===== config.mk =====
export PLATFORM = asap7
export DESIGN_NAME = vga_frame_capture
export DESIGN_NICKNAME = d
export VERILOG_FILES = /design/src/rtl/vga_frame_capture.sv
export SDC_FILE = /design/constraint.sdc
export NUM_CORES = 1
export LEC_CHECK = 0
export BUFFER_PORTS_ARGS = -buffer_cell BUFx2_ASAP7_75t_R
export CELL_PAD_IN_SITES_DETAIL_PLACEMENT = 0
export CELL_PAD_IN_SITES_GLOBAL_PLACEMENT = 1
export CORE_MARGIN = 3
export CORE_UTILIZATION = 50
export CORNER = BC
export CTS_BUF_LIST = BUFx4_ASAP7_75t_R
export DETAILED_ROUTE_END_ITERATION = 8
export GPL_TIMING_DRIVEN = 0
export PLACE_DENSITY = 0.86
export SYNTH_ARGS = -nofsm -noshare
export SYNTH_HDL_FRONTEND = slang
export SYNTH_SLANG_ARGS = --single-unit

===== constraint.sdc =====
# times in ps, capacitances in fF
create_clock -name clk -period 360 [get_ports clk]
set_input_delay 18 -clock clk [delete_from_list [all_inputs] [get_ports clk]]
set_output_delay 18 -clock clk [all_outputs]
set_load 10 [all_outputs]

===== src/rtl/vga_frame_capture.sv =====
// rtl/vga_frame_capture.sv - VGA stream receiver writing a row-major frame window to RAM (FRAME_DECIM_EN: 2:1 decimation)
module vga_frame_capture #(
   parameter int H_START = 144,
   parameter int V_START = 35,
   parameter int X_OFF   = 0,
   parameter int Y_OFF   = 0,
   parameter int IMG_W   = 160,
   parameter int IMG_H   = 120,
   parameter int ADDR_W  = 19
) (
   input  logic              clk,
   input  logic              reset_n,
   input  logic              pix_en,
   input  logic              hsync_n,
   input  logic              vsync_n,
   input  logic [7:0]        pixel_in,
   input  logic              start,
   output logic              busy,
   output logic              done,
   output logic              frame_err,
   output logic              wren,
   output logic [ADDR_W-1:0] waddr,
   output logic [7:0]        wdata,
   output logic [7:0]        frame_count
);

   localparam int CNT_W = 12;
`ifdef FRAME_DECIM_EN
   localparam int SPAN_W = 2 * IMG_W;
   localparam int SPAN_H = 2 * IMG_H;
`else
   localparam int SPAN_W = IMG_W;
   localparam int SPAN_H = IMG_H;
`endif
   localparam logic [CNT_W-1:0]  X_LO      = CNT_W'(H_START + X_OFF);
   localparam logic [CNT_W-1:0]  X_HI      = CNT_W'(H_START + X_OFF + SPAN_W);
   localparam logic [CNT_W-1:0]  Y_LO      = CNT_W'(V_START + Y_OFF);
   localparam logic [CNT_W-1:0]  Y_HI      = CNT_W'(V_START + Y_OFF + SPAN_H);
   localparam logic [ADDR_W-1:0] LAST_ADDR = ADDR_W'(IMG_W * IMG_H - 1);

   typedef enum logic [1:0] {S_IDLE, S_ARM, S_CAPTURE, S_DONE} state_t;

   state_t            r_state;
   logic              r_prev_hs;
   logic              r_prev_vs;
   logic [CNT_W-1:0]  r_h_cnt;
   logic [CNT_W-1:0]  r_v_cnt;
   logic [ADDR_W-1:0] r_addr;
   logic              r_done;
   logic              r_frame_err;
   logic              r_wren;
   logic [ADDR_W-1:0] r_waddr;
   logic [7:0]        r_wdata;
   logic [7:0]        r_frame_count;

   logic              w_hs_fall;
   logic              w_vs_fall;
   logic [CNT_W-1:0]  w_h_nxt;
   logic [CNT_W-1:0]  w_v_nxt;
   logic              w_in_rect;
   logic              w_in_win;

   // Sync edges only exist on pixel strobes; the sampled pixel carries the updated counter values,
   // so the pixel on which hsync falls is h=0 and the line on which vsync falls is v=0.
   assign w_hs_fall = pix_en & r_prev_hs & ~hsync_n;
   assign w_vs_fall = pix_en & r_prev_vs & ~vsync_n;
   assign w_h_nxt   = w_hs_fall ? '0 : ((&r_h_cnt) ? r_h_cnt : r_h_cnt + 1'b1);
   assign w_v_nxt   = w_vs_fall ? '0 : (w_hs_fall ? r_v_cnt + 1'b1 : r_v_cnt);
   assign w_in_rect = pix_en && (w_h_nxt >= X_LO) && (w_h_nxt < X_HI)
                             && (w_v_nxt >= Y_LO) && (w_v_nxt < Y_HI);
`ifdef FRAME_DECIM_EN
   assign w_in_win  = w_in_rect & ~(w_h_nxt[0] ^ X_LO[0]) & ~(w_v_nxt[0] ^ Y_LO[0]);
`else
   assign w_in_win  = w_in_rect;
`endif

   assign busy        = (r_state == S_ARM) || (r_state == S_CAPTURE);
   assign done        = r_done;
   assign frame_err   = r_frame_err;
   assign wren        = r_wren;
   assign waddr       = r_waddr;
   assign wdata       = r_wdata;
   assign frame_count = r_frame_count;

   // Raster position tracking, frozen while pix_en is low
   always_ff @(posedge clk or negedge reset_n) begin
      if (!reset_n) begin
         r_prev_hs <= 1'b1;
         r_prev_vs <= 1'b1;
         r_h_cnt   <= '0;
         r_v_cnt   <= '0;
      end else if (pix_en) begin
         r_prev_hs <= hsync_n;
         r_prev_vs <= vsync_n;
         r_h_cnt   <= w_h_nxt;
         r_v_cnt   <= w_v_nxt;
      end
   end

   // Capture FSM with registered write port and status outputs
   always_ff @(posedge clk or negedge reset_n) begin
      if (!reset_n) begin
         r_state       <= S_IDLE;
         r_addr        <= '0;
         r_done        <= 1'b0;
         r_frame_err   <= 1'b0;
         r_wren        <= 1'b0;
         r_waddr       <= '0;
         r_wdata       <= '0;
         r_frame_count <= '0;
      end else begin
         r_wren <= 1'b0;
         r_done <= 1'b0;
         case (r_state)
            S_IDLE: begin
               if (start) begin
                  r_state     <= S_ARM;
                  r_frame_err <= 1'b0;
                  r_addr      <= '0;
               end
            end
            S_ARM: begin
               if (w_vs_fall) r_state <= S_CAPTURE;
            end
            S_CAPTURE: begin
               if (w_vs_fall) begin
                  // frame ended early: abandon without done
                  r_frame_err <= 1'b1;
                  r_state     <= S_IDLE;
               end else if (w_in_win) begin
                  r_wren  <= 1'b1;
                  r_wdata <= pixel_in;
                  r_waddr <= r_addr;
                  r_addr  <= r_addr + 1'b1;
                  if (r_addr == LAST_ADDR) r_state <= S_DONE;
               end
            end
            S_DONE: begin
               r_done        <= 1'b1;
               r_frame_count <= r_frame_count + 1'b1;
               r_state       <= S_IDLE;
            end
            default: r_state <= S_IDLE;
         endcase
      end
   end

endmodule


# --- Word level (Yosys, flattened, before mapping) ---
# Index checks and enable logic that the tools add are counted.
totals:
  rom_bits: 0
  ram_bits: 0
  latch_bits: 0
  inputBits: 14
  n_memories: 0
  output_inout_bits: 39
  register_bits: 85
op_classes:
  n_eq_ne: 11
  bitwise: 7
  mul: 0
  div_mod_pow: 0
  reduce_logical: 12
  n_mux: 21
  addsub: 4
  magnitude_cmp: 4
  n_shift: 0
ops:
  columns: ["operator", "count"]
  rows:
  - ["$mux 19", 3]
  - ["$mux 12", 4]
  - ["$pmux 19 s2", 1]
  - ["$add 12x1->12 const B", 2]
  - ["$add 19x1->19 const B", 1]
  - ["$eq 19x15->1 const B", 1]
  - ["$ge 12x6->1 const B", 1]
  - ["$ge 12x8->1 const B", 1]
  - ["$lt 12x8->1 const B", 1]
  - ["$lt 12x9->1 const B", 1]
  - ["$reduce_and 12->1", 1]
  - ["$mux 2", 5]
  - ["$ne 2x2->1 const B", 5]
  - ["$add 8x1->8 const B", 1]
  - ["$pmux 2 s4", 1]
  - ["$reduce_and 4->1", 2]
  - ["$mux 1", 6]
  - ["$reduce_and 3->1", 2]
  - ["$and 1x1->1", 4]
  - ["$eq 2x2->1 const B", 2]
  - ["$logic_and 1x1->1", 4]
  - ["$ne 3x2->1 const B", 1]
  - ["$ne 3x3->1 const B", 1]
  - ["$not 1->1", 3]
  - ["other kinds (5)", 5]

# --- Depth between registers and ports, before layout ---
# Gate-level depths: netlist (run 1).
depth:
  ltp_word: 11
  mapped_depth: 12
  mapped_depth_nobuf: 8

# --- Least setup slack after synthesis (run 1) ---
# Ideal clock, no wire load.
synth_timing:
  kind: "register -> register"
  startpoint: "reg r_v_cnt[1]"
  endpoint: "reg r_addr[16]"
  setup_time_ps: 14.7
  required_time_ps: 345.3
  stages_incl_launch_ff: 12
  slack_ps: 48.7
  arrival_ps: 296.5
  synth_period_minus_slack_ps: 311.3
  cell_sequence: "DFFASRHQNx1 > BUFx6f > OR4x1 > OR4x1 > BUFx3 > OR3x1 > OR4x1 > AOI221x1 > AND4x2 > BUFx3 > AND3x1 > AO21x1"
synth_via:
  elab_chain_len: 8
synth_lines:
  columns: ["element", "line_no", "text"]
  rows:
  - ["start, declared", "47", "logic [CNT_W-1:0] r_v_cnt;"]
  - ["start signal, assigned", "96", "r_v_cnt <= w_v_nxt;"]
  - ["$add 12x1->12", "68", "assign w_v_nxt = w_vs_fall ? '0 : (w_hs_fall ? r_v_cnt + 1'b1 : r_v_cnt);"]
  - ["$mux 12 * (2 in series)", "68", null]
  - ["$ge 12x6->1", "70", "&& (w_v_nxt >= Y_LO) && (w_v_nxt < Y_HI);"]
  - ["$logic_and 1x1->1", "70", null]
  - ["$logic_and 1x1->1 *", "70", null]
  - ["$ne 2x2->1 (no line) *", null, null]
  - ["$reduce_and 4->1 (no line) *", null, null]
  - ["end signal, assigned", "134", "r_addr <= r_addr + 1'b1;"]
  - ["end, declared", "48", "logic [ADDR_W-1:0] r_addr;"]
# Every way passes the cells marked *; elsewhere a longest branch is shown, timed or not.
# A chain may end at the register's enable or synchronous reset.

# --- Worst setup path in the final report (run 1) ---
layout_timing:
  startpoint: "reg r_v_cnt[1]"
  endpoint: "reg r_waddr[1] (netlist: waddr[1])"
layout_via:
  elab_chain_len: 7
layout_lines:
  columns: ["element", "line_no", "text"]
  rows:
  - ["$add 12x1->12", "68", null]
  - ["$mux 12 * (2 in series)", "68", null]
  - ["$ge 12x6->1", "70", null]
  - ["$logic_and 1x1->1", "70", null]
  - ["$logic_and 1x1->1 *", "70", null]
  - ["$reduce_and 3->1 (no line) *", null, null]
  - ["end signal, assigned", "133", "r_waddr <= r_addr;"]
  - ["end, declared", "52", "logic [ADDR_W-1:0] r_waddr;"]
# Marked as above.

==> results of run 1 <==
layout make-up:
class | instances | area share (%)
multi-input combinational | 309 | 39.2
clock buffer | 11 | 1.36
tap | 84 | 2.96
buffer | 27 | 2.82
timing repair buffer | 72 | 6.34
clock inverter | 5 | 0.405
sequential | 85 | 38.9
inverter | 68 | 3.59
tie | 85 | 4.49
kinds of logic (layout without fill, tap and decap cells):
family	after synthesis	in the layout
buf+inv	95	183
xor+xnor	18	18
other cells	1	85
compound gates	109	109
simple gates	182	182
flops	85	85
worst register-to-register path, delay by kind of cell (launching register included):
| family | cells | stage delay (ps) |
|---|---|---|
| compound gates | 2 | 37 |
| flops | 1 | 44 |
| simple gates | 5 | 161 |
| buf+inv | 4 | 80 |
state kept, by name, indices dropped and copies added (netlist names), 2 cells and up:
name,flops
r_state,2
r_v_cnt,12
waddr,19
r_h_cnt,12
r_addr,19
wdata,8
frame_count,8
metrics by stage:
| step | setup WS (ps) | hold slack (ps) |
|---|---|---|
| 5_1_grt | 15.5 | 0.822 |
| 2_1_floorplan | 48.7 | -7.79 |
| 3_5_place_dp | 30.2 | 33.1 |
| 4_1_cts | 27.0 | 2.20 |
| 6_report | 25.1 | 3.22 |
| 3_3_place_gp | 33.4 | 33.1 |
report_power, final:
part / switching (uW) / leakage, uW / internal [uW] / total (uW)
Sequential: 31.3 / 0.00893 / 286 / 318
Combinational: 190 / 0.0326 / 132 / 322
Clock: 121 / 0.00105 / 78.6 / 200
per-layer routing:
metal	up-vias	GRT usage, %	routed length, um
M7	-	0	0
M6	0	0	0
M5	0	1.57	40
M4	41	1.20	77
M3	169	11.1	714
M2	2646	10.7	517
M1	1892	-	-
cell usage after synthesis:
library cell   n
AND2x2        16
AND3x1        29
AND4x1         6
AND4x2         1
AND5x1         5
AO211x2        1
AO21x1        28
AO21x2         5
AO22x1         1
AO32x1         1
AOI211x1      10
AOI21x1       11
AOI221x1       2
AOI22x1        1
BUFx2         16
BUFx3          7
BUFx4f         1
BUFx6f         3
DFFASRHQNx1   85
INVx1         68
NAND2x1       29
NAND3x1        3
NOR2x1        31
NOR3x1         4
OA211x2        4
OA21x2        30
OA22x2         1
OA31x2         1
OA33x2         1
OAI21x1       11
OAI22x1        1
OR2x2         20
OR3x1         18
OR4x1         15
OR5x1          5
TIEHIx1        1
XNOR2x2       12
XOR2x2         6
worst paths after layout:
| path | start | endpoint | slack (ps) | cells after the start |
|---|---|---|---|---|
| max | r_v_cnt[1] | waddr[1] | 25 | 11 |
| min | start | frame_err | 3 | 4 |
| max reg2reg | r_v_cnt[1] | waddr[1] | 25 | 11 |
| min reg2reg | frame_err | frame_err | 38 | 1 |
| max in group asynchronous | reset_n | r_prev_hs | 222 | 1 |
| min in group asynchronous | reset_n | frame_count[5] | 14 | 1 |
==> impl_metrics.tcl, run 1 <==
set metrics [dict create \
    vias_per_cell 6.36 \
    fin_nets 671 \
    slowest_delay_ps 44 \
    final_cells 746 \
    drive_gt1_share_pct 32.2 \
    synthDistinctLibCells 38 \
    grt_pass1_vias 4392 \
    clk_latency_ps 48 \
    power_density_nw_per_um2 10100 \
    cts_max_level 3 \
    worstMarginPinSlew_ps 306 \
    fin_crit_ps 335 \
    vias 4748 \
    synth_simple_gate_area_share_pct 24.4 \
    drt-pass1-iter-count 2 \
    cts_resized 0 \
    synth_comb_area_leader "simple AND/OR/NAND/NOR gates" \
    start_util_pct 52.4 \
    cpLargestDelayFamily "simple AND/OR/NAND/NOR gates" \
    layout_commonest_cell "BUFx2" \
    worstSetupStartpointType "flop" \
    hold_viol 0 \
    cts_root_buffer "BUFx4" \
    drv_cap 0 \
    period_share_pct 93.0 \
    yosys_warnings 1 \
    clock-sinks 85 \
    outcome "complete, no violations" \
    dieArea_um2 318 \
    rows 42 \
    final_cell_mix "BUFx2 (88), DFFASRHQNx1 (85), TIEHIx1 (85), INVx1 (68), NOR2x1 (31)" \
    slew_violations 0 \
    total_power_uw 840 \
    synth_compound_area_share_pct 17.8 \
    worstPathBufferInverterCount 4 \
    leakagePower_uw 0.0425 \
    initialDrtViolationCount 127 \
    cts_setup_buffers 0 \
    place.detailed.hpwl_um 993 \
    place.gp.congestion 0.539 \
    regArea_um2 32.2 \
    cts_tree "built" \
    crit_path_max_fanout 10 \
    skew_ps 2.95 \
    max_freq_mhz 2990 \
    die_w_um 17.8 \
    yosys_register_bits 85 \
    cts_hold_buf 20 \
    tns_ps 0 \
    cts_buffers 9 \
    grt_pass1_wl_um 2150 \
    area_growth_pct 18.3 \
    num_io_pins 53 \
    synth.avg_cell_area_um2 0.143 \
    clk_pin_slew_ps 19 \
    finalSetupViolCount 0 \
    ys_top_cells_by_area "DFFASRHQNx1 (46%), OA21x2 (4.4%), INVx1 (4.2%), NOR2x1 (3.9%), AND3x1 (3.6%)" \
    dieHeight_um 17.8 \
    routed_wl_um 1350 \
    clockBufferDepth 2 \
    ir_drop_mv 2.76 \
    core_um2 133 \
    antenna_cells 0 \
    placed_area_um2 79.9 \
    yosysTopAreaCell "DFFASRHQNx1" \
    drc 0 \
    grt_max_degree 86 \
    crit_top_cell "OR4x1" \
    yosysSeqAreaShare_pct 46.0 \
    synth_area_um2 70.0 \
    crit_type "flop to flop" \
    cp-end-kind "flop" \
    syn_inst 490 \
    fin_util_pct 62.1 \
    synth_top_area_share_pct 46.0 \
    grt_overflow_total 0 \
    routedWlPerCell_um 1.81 \
    grt_use_total_pct 5.10 \
    hp-class "primary input to flop" \
    max-slew-margin-rel_pct 4.43 \
    slowest_stage "DFFASRHQNx1" \
    synth_xor_xnor_area_share_pct 4.12 \
    multi_input_area_um2 32.4 \
    final_area_um2 82.8 \
    crit_chain "BUFx6f, OR4x1, OR4x1, BUFx3, OR3x1, OR4x1, AOI221x1, AND4x2, BUFx6f, BUFx3, OA21x2" \
    io_buffers 52 \
    ant_nets 0 \
    arrival_ps 370 \
    worstPathRequired_ps 395 \
    rsz0062_at_grt "no" \
    fillers 735 \
    dp_cells 710 \
    yosys.area_share.adder_pct 0 \
]
Power figures use the tool's default switching activity.
==> inputs of run 2 (changes only) <==
==> config.mk (replaced) <==
export PLATFORM = asap7
export DESIGN_NAME = vga_frame_capture
export DESIGN_NICKNAME = d
export VERILOG_FILES = /design/src/rtl/vga_frame_capture.sv
export SDC_FILE = /design/constraint.sdc
export NUM_CORES = 1
export LEC_CHECK = 0
export BUFFER_PORTS_ARGS = -buffer_cell BUFx2_ASAP7_75t_R
export CORE_MARGIN = 3
export CORE_UTILIZATION = 60
export CORNER = BC
export CTS_BUF_LIST = BUFx4_ASAP7_75t_R
export DETAILED_ROUTE_END_ITERATION = 8
export GPL_TIMING_DRIVEN = 0
export MAX_ROUTING_LAYER = M5
export PLACE_DENSITY = 0.84
export SYNTH_ARGS = -nofsm -noshare
export SYNTH_HDL_FRONTEND = slang
export SYNTH_SLANG_ARGS = --single-unit
==> impl_metrics.tcl, run 2 (synthesis results as in run 1) <==
set metrics [dict create \
    outcome "complete, no violations" \
    area_growth_pct 18.2 \
    placed_area_um2 79.8 \
    io_buffers 52 \
    internal-power_uw 504 \
    worstPathRequired_ps 394 \
    die_w_um 16.8 \
    core_um2 113 \
    place_ws_ps 28.3 \
    fin_crit_ps 339 \
    cts_tree "built" \
    grt_use_total_pct 7.70 \
    grt_overflow_total 0 \
    cts_root_buffer "BUFx4" \
    worstPathBufferInverterCount 4 \
    power_frac_comb_pct 38.2 \
    skew_ps 3.53 \
    crit_type "flop to flop" \
    initialDrtViolationCount 148 \
    drive_gt1_share_pct 32.2 \
    cts_buffers 9 \
    cp.depth 11 \
    routed_wl_um 1390 \
    route.top_layer_used "M5" \
    drv_cap 0 \
    num_io_pins 53 \
    clockBufferDepth 2 \
    rsz0062_at_grt "no" \
    crit_path_max_fanout 10 \
    setup_ws_ps 20.7 \
    slowest_stage "DFFASRHQNx1" \
    max-slew-margin-rel_pct 5.28 \
    total_power_uw 849 \
    place.gp.congestion 0.587 \
    grt_pass1_wl_um 2240 \
    place.detailed.hpwl_um 1020 \
    worstSetupStartpointType "flop" \
    slowest_delay_ps 45 \
    max_freq_mhz 2950 \
    drc 0 \
    power_density_nw_per_um2 10300 \
    worstMarginPinSlew_ps 303 \
    leakagePower_uw 0.0426 \
    final_cell_mix "BUFx2 (88), DFFASRHQNx1 (85), TIEHIx1 (85), INVx1 (68), NOR2x1 (31)" \
    p_sw_uw 345 \
    grt_max_degree 86 \
    fin_nets 671 \
    power_frac_seq_pct 37.5 \
    arrival_ps 374 \
    finalSetupViolCount 0 \
    cpLargestDelayFamily "simple AND/OR/NAND/NOR gates" \
    dr_wl_m4_um 148 \
    period_share_pct 94.2 \
    ir_drop_mv 5.32 \
    grt_pass1_vias 4562 \
    switching_share_pct 40.6 \
    drt-pass1-iter-count 4 \
    cts_resized 0 \
    slew_violations 0 \
    hold_viol 0 \
    wl_m3_um 682 \
    crit_top_cell "OR4x1" \
    dp_cells 704 \
    drt-m2-wl_um 535 \
    final_cells 740 \
    cts_max_level 3 \
    clock-sinks 85 \
    dieHeight_um 16.8 \
    routedWlPerCell_um 1.87 \
    tns_ps 0 \
    vias_per_cell 6.78 \
    dieArea_um2 282 \
    clk_pin_slew_ps 19 \
    cp-end-kind "flop" \
    clk_latency_ps 49 \
    vias 5016 \
    rows 39 \
    crit_chain "BUFx6f, OR4x1, OR4x1, BUFx3, OR3x1, OR4x1, AOI221x1, AND4x2, BUFx6f, BUFx3, OA21x2" \
    min_path_cells 4 \
    r2r_cells 11 \
    ant_nets 0 \
    start_util_pct 61.9 \
    layout_commonest_cell "BUFx2" \
    hp-class "primary input to flop" \
    clock_power_share_pct 24.3 \
    antenna_cells 0 \
    final_area_um2 82.7 \
]
## run 2: changes by cell type in the layout (fill, tap and decap cells not counted)
cell | previous run | this run
BUFx4 | 11 | 12
INVx2 | 3 | 1
INVx4 | 1 | 2
## run 2: metal layers
layer | track usage, % | vias to the layer above
M7 | - | -
M6 | - | 0
M5 | 1.32 | 0
M4 | 1.38 | 28
M3 | 11.8 | 349
M2 | 14.1 | 2747
M1 | - | 1892
## run 2: area by class of cell
type	count	area, um^2
plain buffers	27	2.33
clock buffers	12	1.22
clock inverters	4	0.306
fillers	552	30.4
inverters	68	2.97
multi-input cells	309	32.4
flip-flops and latches	85	32.2
well taps	78	2.27
tie cells	85	3.72
repair buffers	72	5.25
## run 2: path summary, 6_finish.rpt
check                                 from  slack, ps        end
worst max-delay path            r_v_cnt[1]         21   waddr[6]
worst min-delay path                 start          3  frame_err
worst max register to register  r_v_cnt[1]         21   waddr[6]
worst min register to register   frame_err         38  frame_err
max in group asynchronous          reset_n        218  r_prev_hs
min in group asynchronous          reset_n         19  waddr[12]
## run 2: per-stage QoR
step / util [%] / hold WS [ps]
global placement: 70.5 / 33.2
finish: 73.1 / 3.29
CTS: 73.1 / 2.32
detailed placement: 70.5 / 33.4
floorplan: - / -7.79
global route: 73.1 / 2.30
## run 2: tightest hold or removal path, delay by kind of cell
family,cells,cell delay (ps)
simple gates,1,16
buf+inv,2,24
compound gates,1,7
## run 2: timing repair
item / CTS / global route
setup buffers: 0 / 0
hold buffers: 20 / 0
endpoints found under the hold margin: 11 / 0
## run 2: power groups by stage
| stage | sequential, uW | combinational, uW | clock (uW) |
|---|---|---|---|
| after detailed placement | 326 | 320 | 0 |
| after global routing | 320 | 338 | 218 |
| after CTS | 318 | 325 | 208 |
| after floorplan | 321 | 268 | 0 |
| final | 318 | 324 | 207 |
| after global placement | 324 | 316 | 0 |
==> inputs of run 3 (changes only) <==
--- a/config.mk
+++ b/config.mk
@@ -7,13 +7,13 @@
 export LEC_CHECK = 0
 export BUFFER_PORTS_ARGS = -buffer_cell BUFx2_ASAP7_75t_R
 export CORE_MARGIN = 3
-export CORE_UTILIZATION = 60
+export CORE_UTILIZATION = 55
 export CORNER = BC
 export CTS_BUF_LIST = BUFx4_ASAP7_75t_R
 export DETAILED_ROUTE_END_ITERATION = 8
 export GPL_TIMING_DRIVEN = 0
 export MAX_ROUTING_LAYER = M5
-export PLACE_DENSITY = 0.84
+export PLACE_DENSITY = 0.82
 export SYNTH_ARGS = -nofsm -noshare
 export SYNTH_HDL_FRONTEND = slang
 export SYNTH_SLANG_ARGS = --single-unit
==> constraint.sdc (replaced) <==
# times in ps, capacitances in fF
create_clock -name clk -period 280 [get_ports clk]
set_input_delay 14 -clock clk [delete_from_list [all_inputs] [get_ports clk]]
set_output_delay 14 -clock clk [all_outputs]
set_load 10 [all_outputs]
==> impl_metrics.tcl, run 3 (synthesis results as in run 1) <==
set metrics [dict create \
    ant_nets 0 \
    cts_tree "built" \
    worstMarginPinSlew_ps 323 \
    skew_ps 3.10 \
    max-slew-margin-rel_pct -0.977 \
    crit_path_max_fanout 6 \
    arrival_ps 349 \
    antenna_cells 0 \
    regArea_um2 32.2 \
    route.top_layer_used "M5" \
    tns_ps -935 \
    leakagePower_uw 0.0476 \
    grt_pass1_vias 4747 \
    total_power_uw 1120 \
    clk_latency_ps 48 \
    area_growth_pct 23.4 \
    dieArea_um2 299 \
    wl_m3_um 736 \
    max_freq_mhz 3280 \
    cts_root_buffer "BUFx4" \
    ir_drop_mv 7.34 \
    violations "max-slew violations, negative setup slack" \
    drive_gt1_share_pct 36.2 \
    drt-m2-wl_um 551 \
    core_um2 121 \
    io_buffers 52 \
    slew_violations 18 \
    vias 5069 \
    initialDrtViolationCount 172 \
    worstPathRequired_ps 324 \
    clk_pin_slew_ps 19 \
    routed_wl_um 1420 \
    r2r_cells 11 \
    crit_type "flop to flop" \
    hp-class "primary input to flop" \
    cts_buffers 9 \
    drt-pass1-iter-count 4 \
    final_cell_mix "BUFx2 (90), DFFASRHQNx1 (85), TIEHIx1 (85), INVx1 (68), OA21x2 (30)" \
    grt_max_degree 86 \
    clock-sinks 85 \
    dr_wl_m4_um 96 \
    multi_input_area_um2 32.7 \
    fin_nets 703 \
    fin_crit_ps 304 \
    grt_use_total_pct 7.43 \
    outcome "finished, violations left" \
    min_path_cells 4 \
    grt_overflow_total 0 \
    cp-end-kind "flop" \
    hold_viol 0 \
    worstSetupStartpointType "flop" \
    place.detailed.hpwl_um 1010 \
    place.gp.congestion 0.594 \
    layout_commonest_cell "BUFx2" \
    rows 40 \
    drc 0 \
    vias_per_cell 6.55 \
    grt_pass1_wl_um 2290 \
    rsz0062_at_grt "yes" \
    fillers 609 \
    num_io_pins 53 \
    whs_ps 2.55 \
    drv_cap 0 \
    finalSetupViolCount 44 \
    start_util_pct 57.7 \
    period_share_pct 109 \
    cts_max_level 3 \
    setup_ws_ps -24.5 \
    dieHeight_um 17.3 \
    routedWlPerCell_um 1.83 \
    clockBufferDepth 2 \
    die_w_um 17.3 \
    power_density_nw_per_um2 13000 \
]
==> run 3: cell count changes in the layout (fill, tap and decap cells not counted), sizes merged <==
cell | before | now
BUF | 111 | 143
==> run 3: final timing paths <==
kind / to / slack [ps] / startpoint
worst max-delay path: wdata[3] / -24 / r_v_cnt[2]
worst min-delay path: wdata[0] / 3 / pixel_in[0]
worst max register to register: wdata[3] / -24 / r_v_cnt[2]
worst min register to register: frame_err / 38 / frame_err
max in group asynchronous: r_prev_vs / 152 / reset_n
min in group asynchronous: frame_count[4] / 5 / reset_n
==> run 3: critical path: stages (launching register included) <==
cell and delay (ps):
DFFASRHQNx1 51, OR4x1 32, BUFx3 16, OR5x1 37, XNOR2x2 25, AOI211x1 10, AOI221x1 19, AND4x2 40
BUFx6f 20, BUFx12f 16, NOR2x2 7, AO21x2 19
==> run 3: area by class of cell <==
class                           count  share of cell area, %
Multi-Input combinational cell    309                   37.9
Sequential cell                    85                   37.3
Timing Repair Buffer              108                   9.89
Tie cell                           85                   4.30
Inverter                           68                   3.44
Buffer                             23                   2.73
Tap cell                           80                   2.70
Clock buffer                       12                   1.42
Clock inverter                      4                  0.354
==> run 3: metal layers <==
| metal | GRT usage (%) | up-vias |
|---|---|---|
| M1 | - | 1956 |
| M2 | 12.8 | 2807 |
| M3 | 12.2 | 267 |
| M4 | 1.08 | 39 |
| M5 | 1.48 | 0 |
| M6 | - | 0 |
| M7 | - | - |
==> run 3: through the flow <==
step	std cells	setup WS (ps)	utilization (%)	cell area (um^2)
4_1_cts	762	-24.0	70.4	85.4
2_1_floorplan	574	-28.1	-	74.2
6_report	774	-24.5	71.3	86.4
5_1_grt	774	-31.7	71.3	86.4
3_5_place_dp	706	-48.4	66.2	80.3
3_3_place_gp	706	-42.8	66.2	80.3
==> run 3: repair_timing <==
| item | 4_1_cts | 5_1_grt |
|---|---|---|
| hold endpoints to repair | 14 | 2 |
| endpoints found under the setup margin | 47 | 47 |
| pin swaps | 13 | 9 |
| resized for setup | 12 | 4 |
| hold buffers | 22 | 2 |
| setup buffers | 16 | 14 |
| gates cloned | 2 | 0 |
==> run 3: power by group <==
part | leakage (uW) | internal (uW) | switching, uW | total [uW]
combinational | 0.0375 | 194 | 260 | 454
sequential | 0.00893 | 368 | 35.2 | 403
clock | 0.00113 | 110 | 154 | 263
